<file path="src/rtl/lcd_pkg.sv">
// ============================================================================
//  Module      : lcd_pkg
//  Description : Shared types, constants and helpers for the LCD write
//                arbiter. Holds the arbiter FSM state encoding, requester
//                indices, word width and small index helpers.
//  Ports       : none (package)
//  Revision    : 1.0 - initial release
// ============================================================================
`default_nettype none

package lcd_pkg;

  // Requester indices into req / wr_en / gnt / ack
  localparam int REQ_INIT   = 0;
  localparam int REQ_CHAR   = 1;
  localparam int REQ_FILL   = 2;
  localparam int N_REQ      = 3;

  // Word to the SPI writer: bit8 = DC flag, bits7:0 = payload
  localparam int LCD_WORD_W = 9;

  // Width of a requester index / last-granted pointer
  localparam int PTR_W      = 2;

  typedef enum logic [1:0] {
    IDLE  = 2'd0,
    GRANT = 2'd1,
    XFER  = 2'd2
  } lcd_state_e;

  // Next requester index in round-robin order, wrapping from N_REQ-1 to 0.
  function automatic logic [PTR_W-1:0] rr_next(input logic [PTR_W-1:0] idx);
    return (idx == PTR_W'(N_REQ - 1)) ? '0 : idx + PTR_W'(1);
  endfunction

  // Index of the set bit of a one-hot vector (0 when the vector is empty).
  function automatic logic [PTR_W-1:0] onehot_to_idx(input logic [N_REQ-1:0] oh);
    logic [PTR_W-1:0] idx;
    idx = '0;
    for (int k = 0; k < N_REQ; k++) begin
      if (oh[k]) idx = PTR_W'(k);
    end
    return idx;
  endfunction

endpackage : lcd_pkg

`default_nettype wire

</file>
<file path="src/rtl/lcd_arb_rr_pick.sv">
// ============================================================================
//  Module      : lcd_arb_rr_pick
//  Description : Combinational round-robin picker. Among the requests that
//                are also eligible, selects the first one found starting at
//                the index after the last grant and wrapping to 0.
//  Ports       : req_i   - raw request vector
//                elig_i  - eligibility mask (ANDed with req_i)
//                last_i  - index of the previously granted requester
//                pick_o  - one-hot selection (0 when nothing eligible)
//                valid_o - high when pick_o carries a selection
//  Revision    : 1.0 - initial release
// ============================================================================
`default_nettype none

module lcd_arb_rr_pick
  import lcd_pkg::*;
(
  input  logic [N_REQ-1:0] req_i,
  input  logic [N_REQ-1:0] elig_i,
  input  logic [PTR_W-1:0] last_i,
  output logic [N_REQ-1:0] pick_o,
  output logic             valid_o
);

  logic [N_REQ-1:0] cand;

  assign cand = req_i & elig_i;

  // Walk the N_REQ indices beginning just after last_i; the last index
  // visited is last_i itself, so a lone requester can be re-granted.
  always_comb begin
    logic [PTR_W-1:0] idx;
    idx     = last_i;
    pick_o  = '0;
    valid_o = 1'b0;
    for (int k = 0; k < N_REQ; k++) begin
      idx = rr_next(idx);
      if (!valid_o && cand[idx]) begin
        pick_o[idx] = 1'b1;
        valid_o     = 1'b1;
      end
    end
  end

endmodule : lcd_arb_rr_pick

`default_nettype wire

</file>
<file path="src/rtl/lcd_write_arbiter.sv">
// ============================================================================
//  Module      : lcd_write_arbiter
//  Description : Arbitrates three LCD word sources (init, show_char, fill)
//                onto a single SPI word writer. A requester holds the bus
//                with req, pushes words with one-cycle wr_en strobes and gets
//                one ack per word once the writer reports wr_done.
//                Optional build macro LCD_ARB_TIMEOUT_EN adds a wr_done
//                watchdog of TIMEOUT_CYC cycles with a sticky timeout_err.
//  Ports       : sys_clk_50MHz - clock (rising edge)
//                sys_rst       - synchronous active-high reset
//                req[2:0]      - bus-hold requests (0 init, 1 char, 2 fill)
//                wr_en[2:0]    - per-requester word strobes
//                wr_data0..2   - per-requester 9-bit words
//                init_done     - low: only requester 0 may be granted
//                wr_done       - completion pulse from the SPI writer
//                gnt[2:0]      - registered one-hot grant
//                ack[2:0]      - per-requester word-complete pulse
//                data[8:0]     - word to the SPI writer
//                en_write      - start pulse to the SPI writer
//                busy          - FSM not in IDLE
//                timeout_err   - sticky watchdog flag
//  Revision    : 1.0 - initial release
// ============================================================================
`default_nettype none

module lcd_write_arbiter
  import lcd_pkg::*;
#(
  parameter int TIMEOUT_CYC = 4096
) (
  input  logic                  sys_clk_50MHz,
  input  logic                  sys_rst,
  input  logic [N_REQ-1:0]      req,
  input  logic [N_REQ-1:0]      wr_en,
  input  logic [LCD_WORD_W-1:0] wr_data0,
  input  logic [LCD_WORD_W-1:0] wr_data1,
  input  logic [LCD_WORD_W-1:0] wr_data2,
  input  logic                  init_done,
  input  logic                  wr_done,
  output logic [N_REQ-1:0]      gnt,
  output logic [N_REQ-1:0]      ack,
  output logic [LCD_WORD_W-1:0] data,
  output logic                  en_write,
  output logic                  busy,
  output logic                  timeout_err
);

  // The watchdog compares against TIMEOUT_CYC-1, so anything below 2
  // would fire on the first XFER cycle and is rejected at elaboration.
  if (TIMEOUT_CYC < 2) begin : g_bad_timeout_cyc
    $error("lcd_write_arbiter: TIMEOUT_CYC must be at least 2");
  end

  lcd_state_e            state_q, state_d;
  logic [N_REQ-1:0]      gnt_q, gnt_d;
  logic [N_REQ-1:0]      ack_q, ack_d;
  logic [LCD_WORD_W-1:0] data_q, data_d;
  logic                  en_write_q, en_write_d;
  // Index of the most recent grant; while in GRANT/XFER it is also the
  // index of the current owner, so no separate owner register is needed.
  logic [PTR_W-1:0]      last_q, last_d;

  logic [N_REQ-1:0]      elig_mask;
  logic [N_REQ-1:0]      pick;
  logic                  pick_vld;
  logic [LCD_WORD_W-1:0] wr_sel;

`ifdef LCD_ARB_TIMEOUT_EN
  localparam int CNT_W = ($clog2(TIMEOUT_CYC) > 13) ? $clog2(TIMEOUT_CYC) : 13;

  logic [CNT_W-1:0] cnt_q, cnt_d;
  logic             timeout_err_q, timeout_err_d;
`endif

  // Before the panel is initialised only the init sequencer may own the bus.
  assign elig_mask = init_done ? '1 : (N_REQ'(1) << REQ_INIT);

  lcd_arb_rr_pick u_pick (
    .req_i   (req),
    .elig_i  (elig_mask),
    .last_i  (last_q),
    .pick_o  (pick),
    .valid_o (pick_vld)
  );

  // Word of the current owner
  always_comb begin
    case (last_q)
      PTR_W'(REQ_INIT): wr_sel = wr_data0;
      PTR_W'(REQ_CHAR): wr_sel = wr_data1;
      PTR_W'(REQ_FILL): wr_sel = wr_data2;
      default:          wr_sel = wr_data2;
    endcase
  end

  always_comb begin
    state_d    = state_q;
    gnt_d      = gnt_q;
    ack_d      = '0;
    data_d     = data_q;
    en_write_d = 1'b0;
    last_d     = last_q;
`ifdef LCD_ARB_TIMEOUT_EN
    cnt_d         = '0;
    timeout_err_d = timeout_err_q;
`endif

    case (state_q)
      IDLE: begin
        if (pick_vld) begin
          gnt_d   = pick;
          last_d  = onehot_to_idx(pick);
          state_d = GRANT;
        end
      end

      GRANT: begin
        // A strobe wins over a falling req in the same cycle, so the last
        // word of a sequence is never lost.
        if (wr_en[last_q]) begin
          data_d     = wr_sel;
          en_write_d = 1'b1;
          state_d    = XFER;
        end else if (!req[last_q]) begin
          gnt_d   = '0;
          state_d = IDLE;
        end
      end

      XFER: begin
        // wr_done has priority over a coincident watchdog expiry.
        if (wr_done) begin
          ack_d   = gnt_q;
          state_d = GRANT;
        end
`ifdef LCD_ARB_TIMEOUT_EN
        else if (cnt_q == CNT_W'(TIMEOUT_CYC - 1)) begin
          ack_d         = gnt_q;
          timeout_err_d = 1'b1;
          state_d       = GRANT;
        end else begin
          cnt_d = cnt_q + CNT_W'(1);
        end
`endif
      end

      default: begin
        gnt_d   = '0;
        state_d = IDLE;
      end
    endcase
  end

  always_ff @(posedge sys_clk_50MHz) begin
    if (sys_rst) begin
      state_q    <= IDLE;
      gnt_q      <= '0;
      ack_q      <= '0;
      data_q     <= '0;
      en_write_q <= 1'b0;
      last_q     <= PTR_W'(N_REQ - 1);  // requester 0 is first after reset
    end else begin
      state_q    <= state_d;
      gnt_q      <= gnt_d;
      ack_q      <= ack_d;
      data_q     <= data_d;
      en_write_q <= en_write_d;
      last_q     <= last_d;
    end
  end

`ifdef LCD_ARB_TIMEOUT_EN
  always_ff @(posedge sys_clk_50MHz) begin
    if (sys_rst) begin
      cnt_q         <= '0;
      timeout_err_q <= 1'b0;
    end else begin
      cnt_q         <= cnt_d;
      timeout_err_q <= timeout_err_d;
    end
  end

  assign timeout_err = timeout_err_q;
`else
  assign timeout_err = 1'b0;
`endif

  assign gnt      = gnt_q;
  assign ack      = ack_q;
  assign data     = data_q;
  assign en_write = en_write_q;
  assign busy     = (state_q != IDLE);

endmodule : lcd_write_arbiter

`default_nettype wire
</file>
<file path="config.mk">
export PLATFORM = ihp-sg13g2
export DESIGN_NAME = lcd_write_arbiter
export DESIGN_NICKNAME = d
export VERILOG_FILES = /design/src/rtl/lcd_pkg.sv /design/src/rtl/lcd_arb_rr_pick.sv /design/src/rtl/lcd_write_arbiter.sv
export SDC_FILE = /design/constraint.sdc
export NUM_CORES = 1
export LEC_CHECK = 0
export ABC_CLOCK_PERIOD_IN_PS = 1300
export BUFFER_PORTS_ARGS = -buffer_cell sg13g2_buf_4
export CAP_MARGIN = 20
export CELL_PAD_IN_SITES_DETAIL_PLACEMENT = 1
export CELL_PAD_IN_SITES_GLOBAL_PLACEMENT = 1
export CORE_MARGIN = 25
export CORE_UTILIZATION = 37
export DETAILED_ROUTE_END_ITERATION = 8
export PLACE_DENSITY = 0.83
export SKIP_CTS_REPAIR_TIMING = 1
export SLEW_MARGIN = 20
export SYNTH_ARGS = -nofsm -noshare
export SYNTH_HDL_FRONTEND = slang
export SYNTH_SLANG_ARGS = --single-unit
</file>
<file path="constraint.sdc">
create_clock -name sys_clk_50MHz -period 1.3 [get_ports sys_clk_50MHz]
set_input_delay 0.13 -clock sys_clk_50MHz [delete_from_list [all_inputs] [get_ports sys_clk_50MHz]]
set_output_delay 0.13 -clock sys_clk_50MHz [all_outputs]
set_load 0.05 [all_outputs]
</file>
==> results of run 1 <==
==> report_power, final <==
part	internal [uW]	switching, uW	total, uW
combinational	146	196	342
sequential	880	21.6	901
clock	141	140	281
total	1170	357	1520
==> cells in the mapped netlist, drive strengths merged, types with 2 or more instances <==
library cell | instances | area (um^2)
nand2 | 34 | 279
a21oi | 21 | 240
dfrbpq | 20 | 980
o21ai | 17 | 154
and2 | 14 | 127
buf | 8 | 92.5
inv | 8 | 43.5
nor2 | 5 | 39.9
a22oi | 4 | 43.4
nor2b | 4 | 36.3
nand2b | 3 | 27.2
nand4 | 3 | 32.7
mux2 | 2 | 36.3
nand3 | 2 | 18.1
nor3 | 2 | 18.1
or2 | 2 | 20.0
==> worst register-to-register path: cells and delay by family, from the launching register on <==
kind                   cells  stage delay [ps]
muxes                      1              210
and+or+nand+nor            2              270
AOI/OAI and AO/OA          2              190
DFF                        1              250
buffers and inverters      1              150
==> worst max path at each step <==
stage | to | cells past startpoint
floorplan | gnt[0] | 6
global placement | data[3] | 6
detailed placement | data[8] | 7
CTS | data[8] | 7
global route | data[6] | 7
finish | data[3] | 6
==> kinds of logic (layout without fill, tap and decap cells) <==
family	Yosys count	after routing	share of synthesized area, %
compound gates	42	42	19.7
other cells	2	21	0.655
buf+inv	16	77	6.14
mux	2	2	1.64
simple gates	70	70	27.6
flops	20	20	44.2
==> area by class of cell <==
class	instances	area share [%]
tie cells	21	4.78
flip-flops and latches	20	30.7
inverters	8	1.42
repair buffers	64	26.8
clock buffers	5	2.28
multi-input cells	114	34.0
==> per-layer routing <==
metal / vias up / wire (um) / track usage [%]
Metal1: 661 / - / -
Metal2: 529 / 3450 / 13.7
Metal3: 16 / 2440 / 7.85
Metal4: 0 / 44 / 0
Metal5: - / 0 / 0
==> sequential cells by signal, summed over array words and instances (netlist names) <==
name / flops
ack: 3
data: 9
en_write: 1
gnt: 3
last_q: 2
state_q: 2
==> through the flow <==
stage               setup slack, ps  power [uW]  util, %  instances  hold WS, ps
floorplan                       254        1110        -        171          180
global route                   7.11        1600     54.9        232         66.9
finish                         92.5        1520     54.9        232         78.6
CTS                            79.1        1540     54.8        232         70.8
global placement                173        1240     53.6        227          268
detailed placement             95.7        1250     53.6        227          274
==> results.py, run 1 <==
metrics = {
    "status": {
        "outcome": "completed",
    },
    "routing": {
        "via_per_inst": 5.20,
        "final_antenna_net_count": 0,
        "num_vias": 1206,
        "drt_first_iter_violations": 35,
        "drt-total-wl_mm": 5.94,
        "wl_per_cell_um": 25.6,
        "dr.pass1.iters": 4,
        "drc": 0,
    },
    "setup_path": {
        "r2r-start": "last_q[0]",
        "reg2regPathDepth": 6,
        "r2r_end": "data[3]",
        "cp.arrival_ps": 1270,
        "critPathLaunchType": "register",
        "cp.buffers_inverters": 1,
        "rrSetupSlack_ps": 90,
        "critPathMaxStageDelay_ps": 250,
        "critical_path_class": "register to register",
        "cp_max_fo": 8,
        "worstPathRequired_ps": 1360,
        "crit_family": "simple AND/OR/NAND/NOR gates",
        "worstSetupStartpoint": "last_q[0]",
        "worstPathCellList": "mux2_1 -> a22oi_1 -> or2_2 -> buf_2 -> nand2_2 -> a21oi_2",
        "cpMaxStageDelayCell": "dfrbpq_1",
        "critPathCaptureType": "register",
    },
    "timing": {
        "tightestPinTransition_ps": 267,
        "max_freq_mhz": 828,
        "fin_tns_setup_ps": 0,
        "max_slew_margin_pct": 89.3,
        "fanout_violations": 0,
        "finalCritPeriodShare_pct": 92.9,
        "hold_viol_final": 0,
        "rsz0062_at_grt": "no",
        "final_max_slew_viol_count": 0,
        "period_minus_slack_ps": 1210,
        "finClkSkew_ps": 3.65,
        "setup_viol_count_final": 0,
    },
    "grt": {
        "antenna_found_initial": 0,
        "grt.total_usage_pct": 5.21,
        "grt_pass1_wl_mm": 8.90,
        "grt_max_degree": 9,
        "gr-total-overflow": 0,
        "grt_pass1_vias": 1319,
    },
    "yosys": {
        "syn_inst": 152,
        "yosysUniqueCellTypes": 25,
        "yosysWarnings": 1,
        "seq_area_frac_synth_pct": 44.2,
        "syn_area_per_cell_um2": 14.6,
        "synth_seq_cells": 20,
        "synth_area_um2": 2220,
        "synth-main-ff-cell": "dfrbpq_1",
    },
    "floorplanning": {
        "die_y_um": 127,
        "start_util_pct": 38.2,
        "num_rows": 20,
        "chipWidth_um": 127,
        "fp.coreArea_um2": 5810,
        "tap-cell-count": 0,
        "ios": 55,
        "die-area_um2": 16200,
    },
    "hold_path": {
        "hold_end": "data[7]",
        "hold_class": "primary input to register",
        "hold_start": "sys_rst",
        "min_path_cells": 2,
    },
    "finish": {
        "layout_common_cells": "58 x buf_4, 25 x nand2_1, 20 x dfrbpq_1, 20 x tiehi, 17 x o21ai_1",
        "final_common_cell": "buf_4",
        "nets": 271,
        "fillers": 426,
        "area_growth_pct": 43.9,
        "antenna_cells": 0,
        "final_cell_area_um2": 3190,
        "drive_above_1_share_pct": 34.9,
        "multiInputGateArea_um2": 1090,
        "final-seq-area_um2": 980,
    },
    "clocking": {
        "insertion_delay_ps": 190,
        "cts_buffers": 5,
        "cts_max_path_buffers": 2,
        "cts_sinks": 20,
        "path_clk_slew_ps": 40,
        "cts_tree": "built",
        "root_buffer": "buf_4",
        "htree_levels": 2,
    },
    "placement": {
        "io_buffers": 53,
        "postPlaceCellArea_um2": 3110,
        "dp_hpwl_mm": 5.19,
        "place_congestion": 0.559,
    },
    "power": {
        "power.density_nw_per_um2": 478,
        "ir_worst_vdd_v": 0.00443,
        "p_leak_uw": 0.161,
    },
    "run": {
        "cap_violations": 0,
    },
}
No activity file was read; power rests on OpenSTA's default activity.
==> run 2: changes to the inputs <==
--- a/config.mk
+++ b/config.mk
@@ -8,12 +8,10 @@
 export ABC_CLOCK_PERIOD_IN_PS = 1300
 export BUFFER_PORTS_ARGS = -buffer_cell sg13g2_buf_4
 export CAP_MARGIN = 20
-export CELL_PAD_IN_SITES_DETAIL_PLACEMENT = 1
-export CELL_PAD_IN_SITES_GLOBAL_PLACEMENT = 1
 export CORE_MARGIN = 25
-export CORE_UTILIZATION = 37
+export CORE_UTILIZATION = 45
 export DETAILED_ROUTE_END_ITERATION = 8
-export PLACE_DENSITY = 0.83
+export PLACE_DENSITY = 0.76
 export SKIP_CTS_REPAIR_TIMING = 1
 export SLEW_MARGIN = 20
 export SYNTH_ARGS = -nofsm -noshare
==> run 2 against run 1 <==
Effect of this change: via count down 0.33%; worst hold slack better by 14 ps; core utilization up 12 points; final area down 0.11%; global-route usage up 0.32 points; count of clock-buffer cells in the layout unchanged; non-clock buffer count unchanged; first-iteration DRC count up 43%; power down 0.66%; maximum frequency up 6.7%; highest routed layer unchanged.
==> results.py, run 2 (synthesized netlist as in run 1, its figures left out) <==
metrics = {
    "placement": {
        "dp.cells": 226,
        "place_congestion": 0.543,
        "io_buffers": 53,
        "dp_hpwl_mm": 4.85,
        "pre_cts_slack_ps": 95.0,
    },
    "hold_path": {
        "hold_end": "last_q[0]",
        "hold_start": "sys_rst",
        "hold_class": "primary input to register",
        "min_path_cells": 2,
    },
    "grt": {
        "gr-total-overflow": 0,
        "grt.total_usage_pct": 5.53,
        "grt.metal4_usage_pct": 0,
        "grt_pass1_vias": 1286,
        "use_metal3_pct": 8.63,
        "metal2_usage_pct": 14.1,
        "grt_max_degree": 9,
        "busiest_layer": "Metal2",
        "grt_pass1_wl_mm": 8.51,
        "antenna_found_initial": 0,
    },
    "setup_path": {
        "r2r_end": "data[4]",
        "worstPathRequired_ps": 1360,
        "r2r-start": "last_q[0]",
        "cp.buffers_inverters": 1,
        "critical_path_class": "register to register",
        "worstSetupStartpoint": "last_q[0]",
        "critPathMaxStageDelay_ps": 240,
        "critPathLaunchType": "register",
        "critPathCaptureType": "register",
        "crit_family": "flip-flops",
        "cp_max_fo": 8,
        "cp.arrival_ps": 1190,
        "rrSetupSlack_ps": 170,
        "worstPathCellList": "mux2_1 -> a22oi_1 -> or2_2 -> buf_2 -> nand2_2 -> a21oi_2",
        "reg2regPathDepth": 6,
        "cpMaxStageDelayCell": "dfrbpq_1",
    },
    "floorplanning": {
        "num_rows": 18,
        "fp.coreArea_um2": 4740,
        "die-area_um2": 14400,
        "tap-cell-count": 0,
        "start_util_pct": 46.8,
        "chipWidth_um": 120,
        "die_y_um": 120,
        "ios": 55,
    },
    "finish": {
        "final_common_cell": "buf_4",
        "layout_common_cells": "58 x buf_4, 25 x nand2_1, 20 x dfrbpq_1, 20 x tiehi, 17 x o21ai_1",
        "fillers": 253,
        "nets": 271,
        "drive_above_1_share_pct": 34.1,
        "largest_register_ffs": 9,
        "finalNonFillerCells": 232,
        "antenna_cells": 0,
        "final_core_util_pct": 67.2,
        "area_growth_pct": 43.7,
    },
    "routing": {
        "wl_per_cell_um": 24.2,
        "final_antenna_net_count": 0,
        "drt_first_iter_violations": 50,
        "drt-total-wl_mm": 5.61,
        "via_per_inst": 5.18,
        "num_vias": 1202,
        "drc": 0,
        "dr.pass1.iters": 4,
    },
    "timing": {
        "setup_slack_ps": 168,
        "fanout_violations": 0,
        "final_max_slew_viol_count": 0,
        "fin_tns_setup_ps": 0,
        "tightestPinTransition_ps": 224,
        "max_freq_mhz": 884,
        "period_minus_slack_ps": 1130,
        "max_slew_margin_pct": 91.1,
        "hold_viol_final": 0,
        "finClkSkew_ps": 5.07,
        "rsz0062_at_grt": "no",
        "setup_viol_count_final": 0,
        "finalCritPeriodShare_pct": 87.1,
    },
    "clocking": {
        "cts_tree": "built",
        "cts_sinks": 20,
        "cts_max_path_buffers": 2,
        "insertion_delay_ps": 190,
        "cts_buffers": 5,
        "path_clk_slew_ps": 40,
        "root_buffer": "buf_4",
        "htree_levels": 2,
    },
    "run": {
        "cap_violations": 0,
    },
    "status": {
        "outcome": "completed",
    },
    "power": {
        "power.density_nw_per_um2": 476,
        "ir_worst_vdd_v": 0.00246,
        "p_leak_uw": 0.118,
    },
}
-- run 2: stage by stage --
| stage | power [uW] | area (um^2) | hold slack [ps] |
|---|---|---|---|
| final | 1510 | 3180 | 92.5 |
| after CTS | 1520 | 3180 | 88.1 |
| after global routing | 1580 | 3180 | 85.6 |
| after floorplan | 1110 | 2350 | 180 |
| after global placement | 1240 | 3100 | 279 |
| after detailed placement | 1250 | 3100 | 286 |
-- run 2: layout make-up --
type                       instances  area (um^2)  area share, %
clock buffer                       5         72.6           2.28
inverter                           8         43.5           1.37
multi-input combinational        114         1090           34.1
sequential                        20          980           30.8
tie                               21          152           4.79
timing repair buffer              64          851           26.7
-- run 2: how the worst max path moves through the flow --
stage	endpoint	slack (ps)	cells after the start
finish	data[4]	170	6
detailed placement	data[4]	90	6
global placement	data[3]	180	6
CTS	data[8]	70	6
global route	data[8]	40	7
floorplan	gnt[0]	250	6
-- run 2: routing by layer --
layer / wire, um / share of wire, %
Metal2: 3100 / 55
Metal3: 2460 / 44
Metal4: 58 / 1.0
Metal5: 0 / 0
-- run 2: worst reg2reg max path, stage delays in order, from the launching register on --
cell and delay [ps]:
dfrbpq_1 240, mux2_1 200, a22oi_1 100, or2_2 140, buf_2 160, nand2_2 90, a21oi_2 80
-- run 2: power breakdown --
part	switching (uW)	internal (uW)
Combinational	193	146
Clock	133	141
Sequential	21.8	880
Total	348	1170
==> run 3: changes to the inputs <==
--- a/config.mk
+++ b/config.mk
@@ -11,6 +11,7 @@
 export CORE_MARGIN = 25
 export CORE_UTILIZATION = 45
 export DETAILED_ROUTE_END_ITERATION = 8
+export MAX_ROUTING_LAYER = Metal4
 export PLACE_DENSITY = 0.76
 export SKIP_CTS_REPAIR_TIMING = 1
 export SLEW_MARGIN = 20
==> run 3 against run 2 <==
Effect of this change: register-to-register slack about the same; maximum frequency is 0.24% lower; setup slack worse by 2.8 ps; core utilization did not move; non-clock buffer count stayed put; highest routed layer unchanged.
==> results.py, run 3 (synthesized netlist as in run 1, its figures left out) <==
metrics = {
    "run": {
        "cap_violations": 0,
    },
    "timing": {
        "final_max_slew_viol_count": 0,
        "max_slew_margin_pct": 91.2,
        "fin_tns_setup_ps": 0,
        "rsz0062_at_grt": "no",
        "period_minus_slack_ps": 1130,
        "setup_slack_ps": 165,
        "tightestPinTransition_ps": 222,
        "max_freq_mhz": 881,
        "setup_viol_count_final": 0,
        "hold_viol_final": 0,
        "finClkSkew_ps": 3.61,
        "fanout_violations": 0,
        "finalCritPeriodShare_pct": 87.3,
    },
    "grt": {
        "grt_pass1_vias": 1296,
        "grt_pass1_wl_mm": 8.55,
        "grt.total_usage_pct": 7.66,
        "grt_max_degree": 9,
        "antenna_found_initial": 0,
        "gr-total-overflow": 0,
    },
    "power": {
        "power.density_nw_per_um2": 474,
        "p_leak_uw": 0.118,
        "ir_worst_vdd_v": 0.00244,
    },
    "clocking": {
        "path_clk_slew_ps": 40,
        "insertion_delay_ps": 180,
        "cts_max_path_buffers": 2,
        "htree_levels": 2,
        "cts_tree": "built",
        "cts_buffers": 5,
        "cts_sinks": 20,
        "root_buffer": "buf_4",
    },
    "floorplanning": {
        "num_rows": 18,
        "chipWidth_um": 120,
        "tap-cell-count": 0,
        "ios": 55,
        "fp.coreArea_um2": 4740,
        "die-area_um2": 14400,
        "start_util_pct": 46.8,
        "die_y_um": 120,
    },
    "routing": {
        "drc": 0,
        "drt_first_iter_violations": 46,
        "final_antenna_net_count": 0,
        "wl_per_cell_um": 24.1,
        "via_per_inst": 5.14,
        "num_vias": 1193,
        "dr.pass1.iters": 6,
        "drt-total-wl_mm": 5.60,
    },
    "setup_path": {
        "cp_max_fo": 8,
        "r2r-start": "last_q[1]",
        "critical_path_class": "register to register",
        "critPathMaxStageDelay_ps": 250,
        "critPathCaptureType": "register",
        "worstPathRequired_ps": 1350,
        "cpMaxStageDelayCell": "dfrbpq_1",
        "worstSetupStartpoint": "last_q[1]",
        "crit_top_cell": "buf_1",
        "critPathLaunchType": "register",
        "worstPathCellList": "nor2b_1 -> a22oi_1 -> buf_1 -> nor2_2 -> buf_1 -> nand2_1 -> a21oi_2",
        "cp.arrival_ps": 1190,
    },
    "finish": {
        "area_growth_pct": 43.7,
        "layout_common_cells": "58 x buf_4, 25 x nand2_1, 20 x dfrbpq_1, 20 x tiehi, 17 x o21ai_1",
        "largest_register_ffs": 9,
        "finalNonFillerCells": 232,
        "drive_above_1_share_pct": 34.1,
        "antenna_cells": 0,
        "final_common_cell": "buf_4",
        "nets": 271,
    },
    "placement": {
        "dp_hpwl_mm": 4.85,
        "pre_cts_slack_ps": 95.0,
        "place_congestion": 0.676,
        "dp.cells": 226,
        "io_buffers": 53,
    },
    "hold_path": {
        "hold_start": "sys_rst",
        "hold_class": "primary input to register",
    },
    "status": {
        "outcome": "completed",
    },
}
## run 3: cell counts in the layout (fill, tap and decap cells not counted)
No cell type changed its count.
## run 3: worst max-delay path: cells and delay by family, from the launching register on
family / cells / cell delay, ps
and+or+nand+nor: 3 / 340
DFF: 1 / 250
AOI/OAI and AO/OA: 2 / 170
buffers and inverters: 2 / 250
## run 3: routing by layer
metal	up-vias	global-route usage (%)	wire [um]
Metal1	659	-	-
Metal2	522	14.1	3110
Metal4	0	0	37
Metal5	-	-	0
Metal3	12	8.60	2450
## run 3: per-stage QoR
stage | util (%) | instance area (um^2) | hold slack (ps) | total power, uW
6_report | 67.2 | 3180 | 96.4 | 1510
5_1_grt | 67.2 | 3180 | 87.2 | 1580
4_1_cts | 67.1 | 3180 | 88.1 | 1520
3_5_place_dp | 65.6 | 3100 | 286 | 1250
3_3_place_gp | 65.6 | 3100 | 279 | 1240
2_1_floorplan | - | 2350 | 180 | 1110
## run 3: worst paths after layout
| path | end | slack (ps) | depth (start not counted) |
|---|---|---|---|
| worst min register to register | ack[1] | 300 | 1 |
| worst min-delay path | last_q[0] | 100 | 2 |
| worst max register to register | data[8] | 170 | 7 |
| worst max-delay path | data[8] | 170 | 7 |
## run 3: power by group
part	internal (uW)	switching, uW	total (uW)
logic	146	193	338
registers	880	21.4	901
clock network	141	127	268
## run 3: area by class of cell
class	instances	area, um^2
Tie cell	21	152
Fill cell	253	1550
Timing Repair Buffer	64	851
Inverter	8	43.5
Multi-Input combinational cell	114	1090
Sequential cell	20	980
Clock buffer	5	72.6
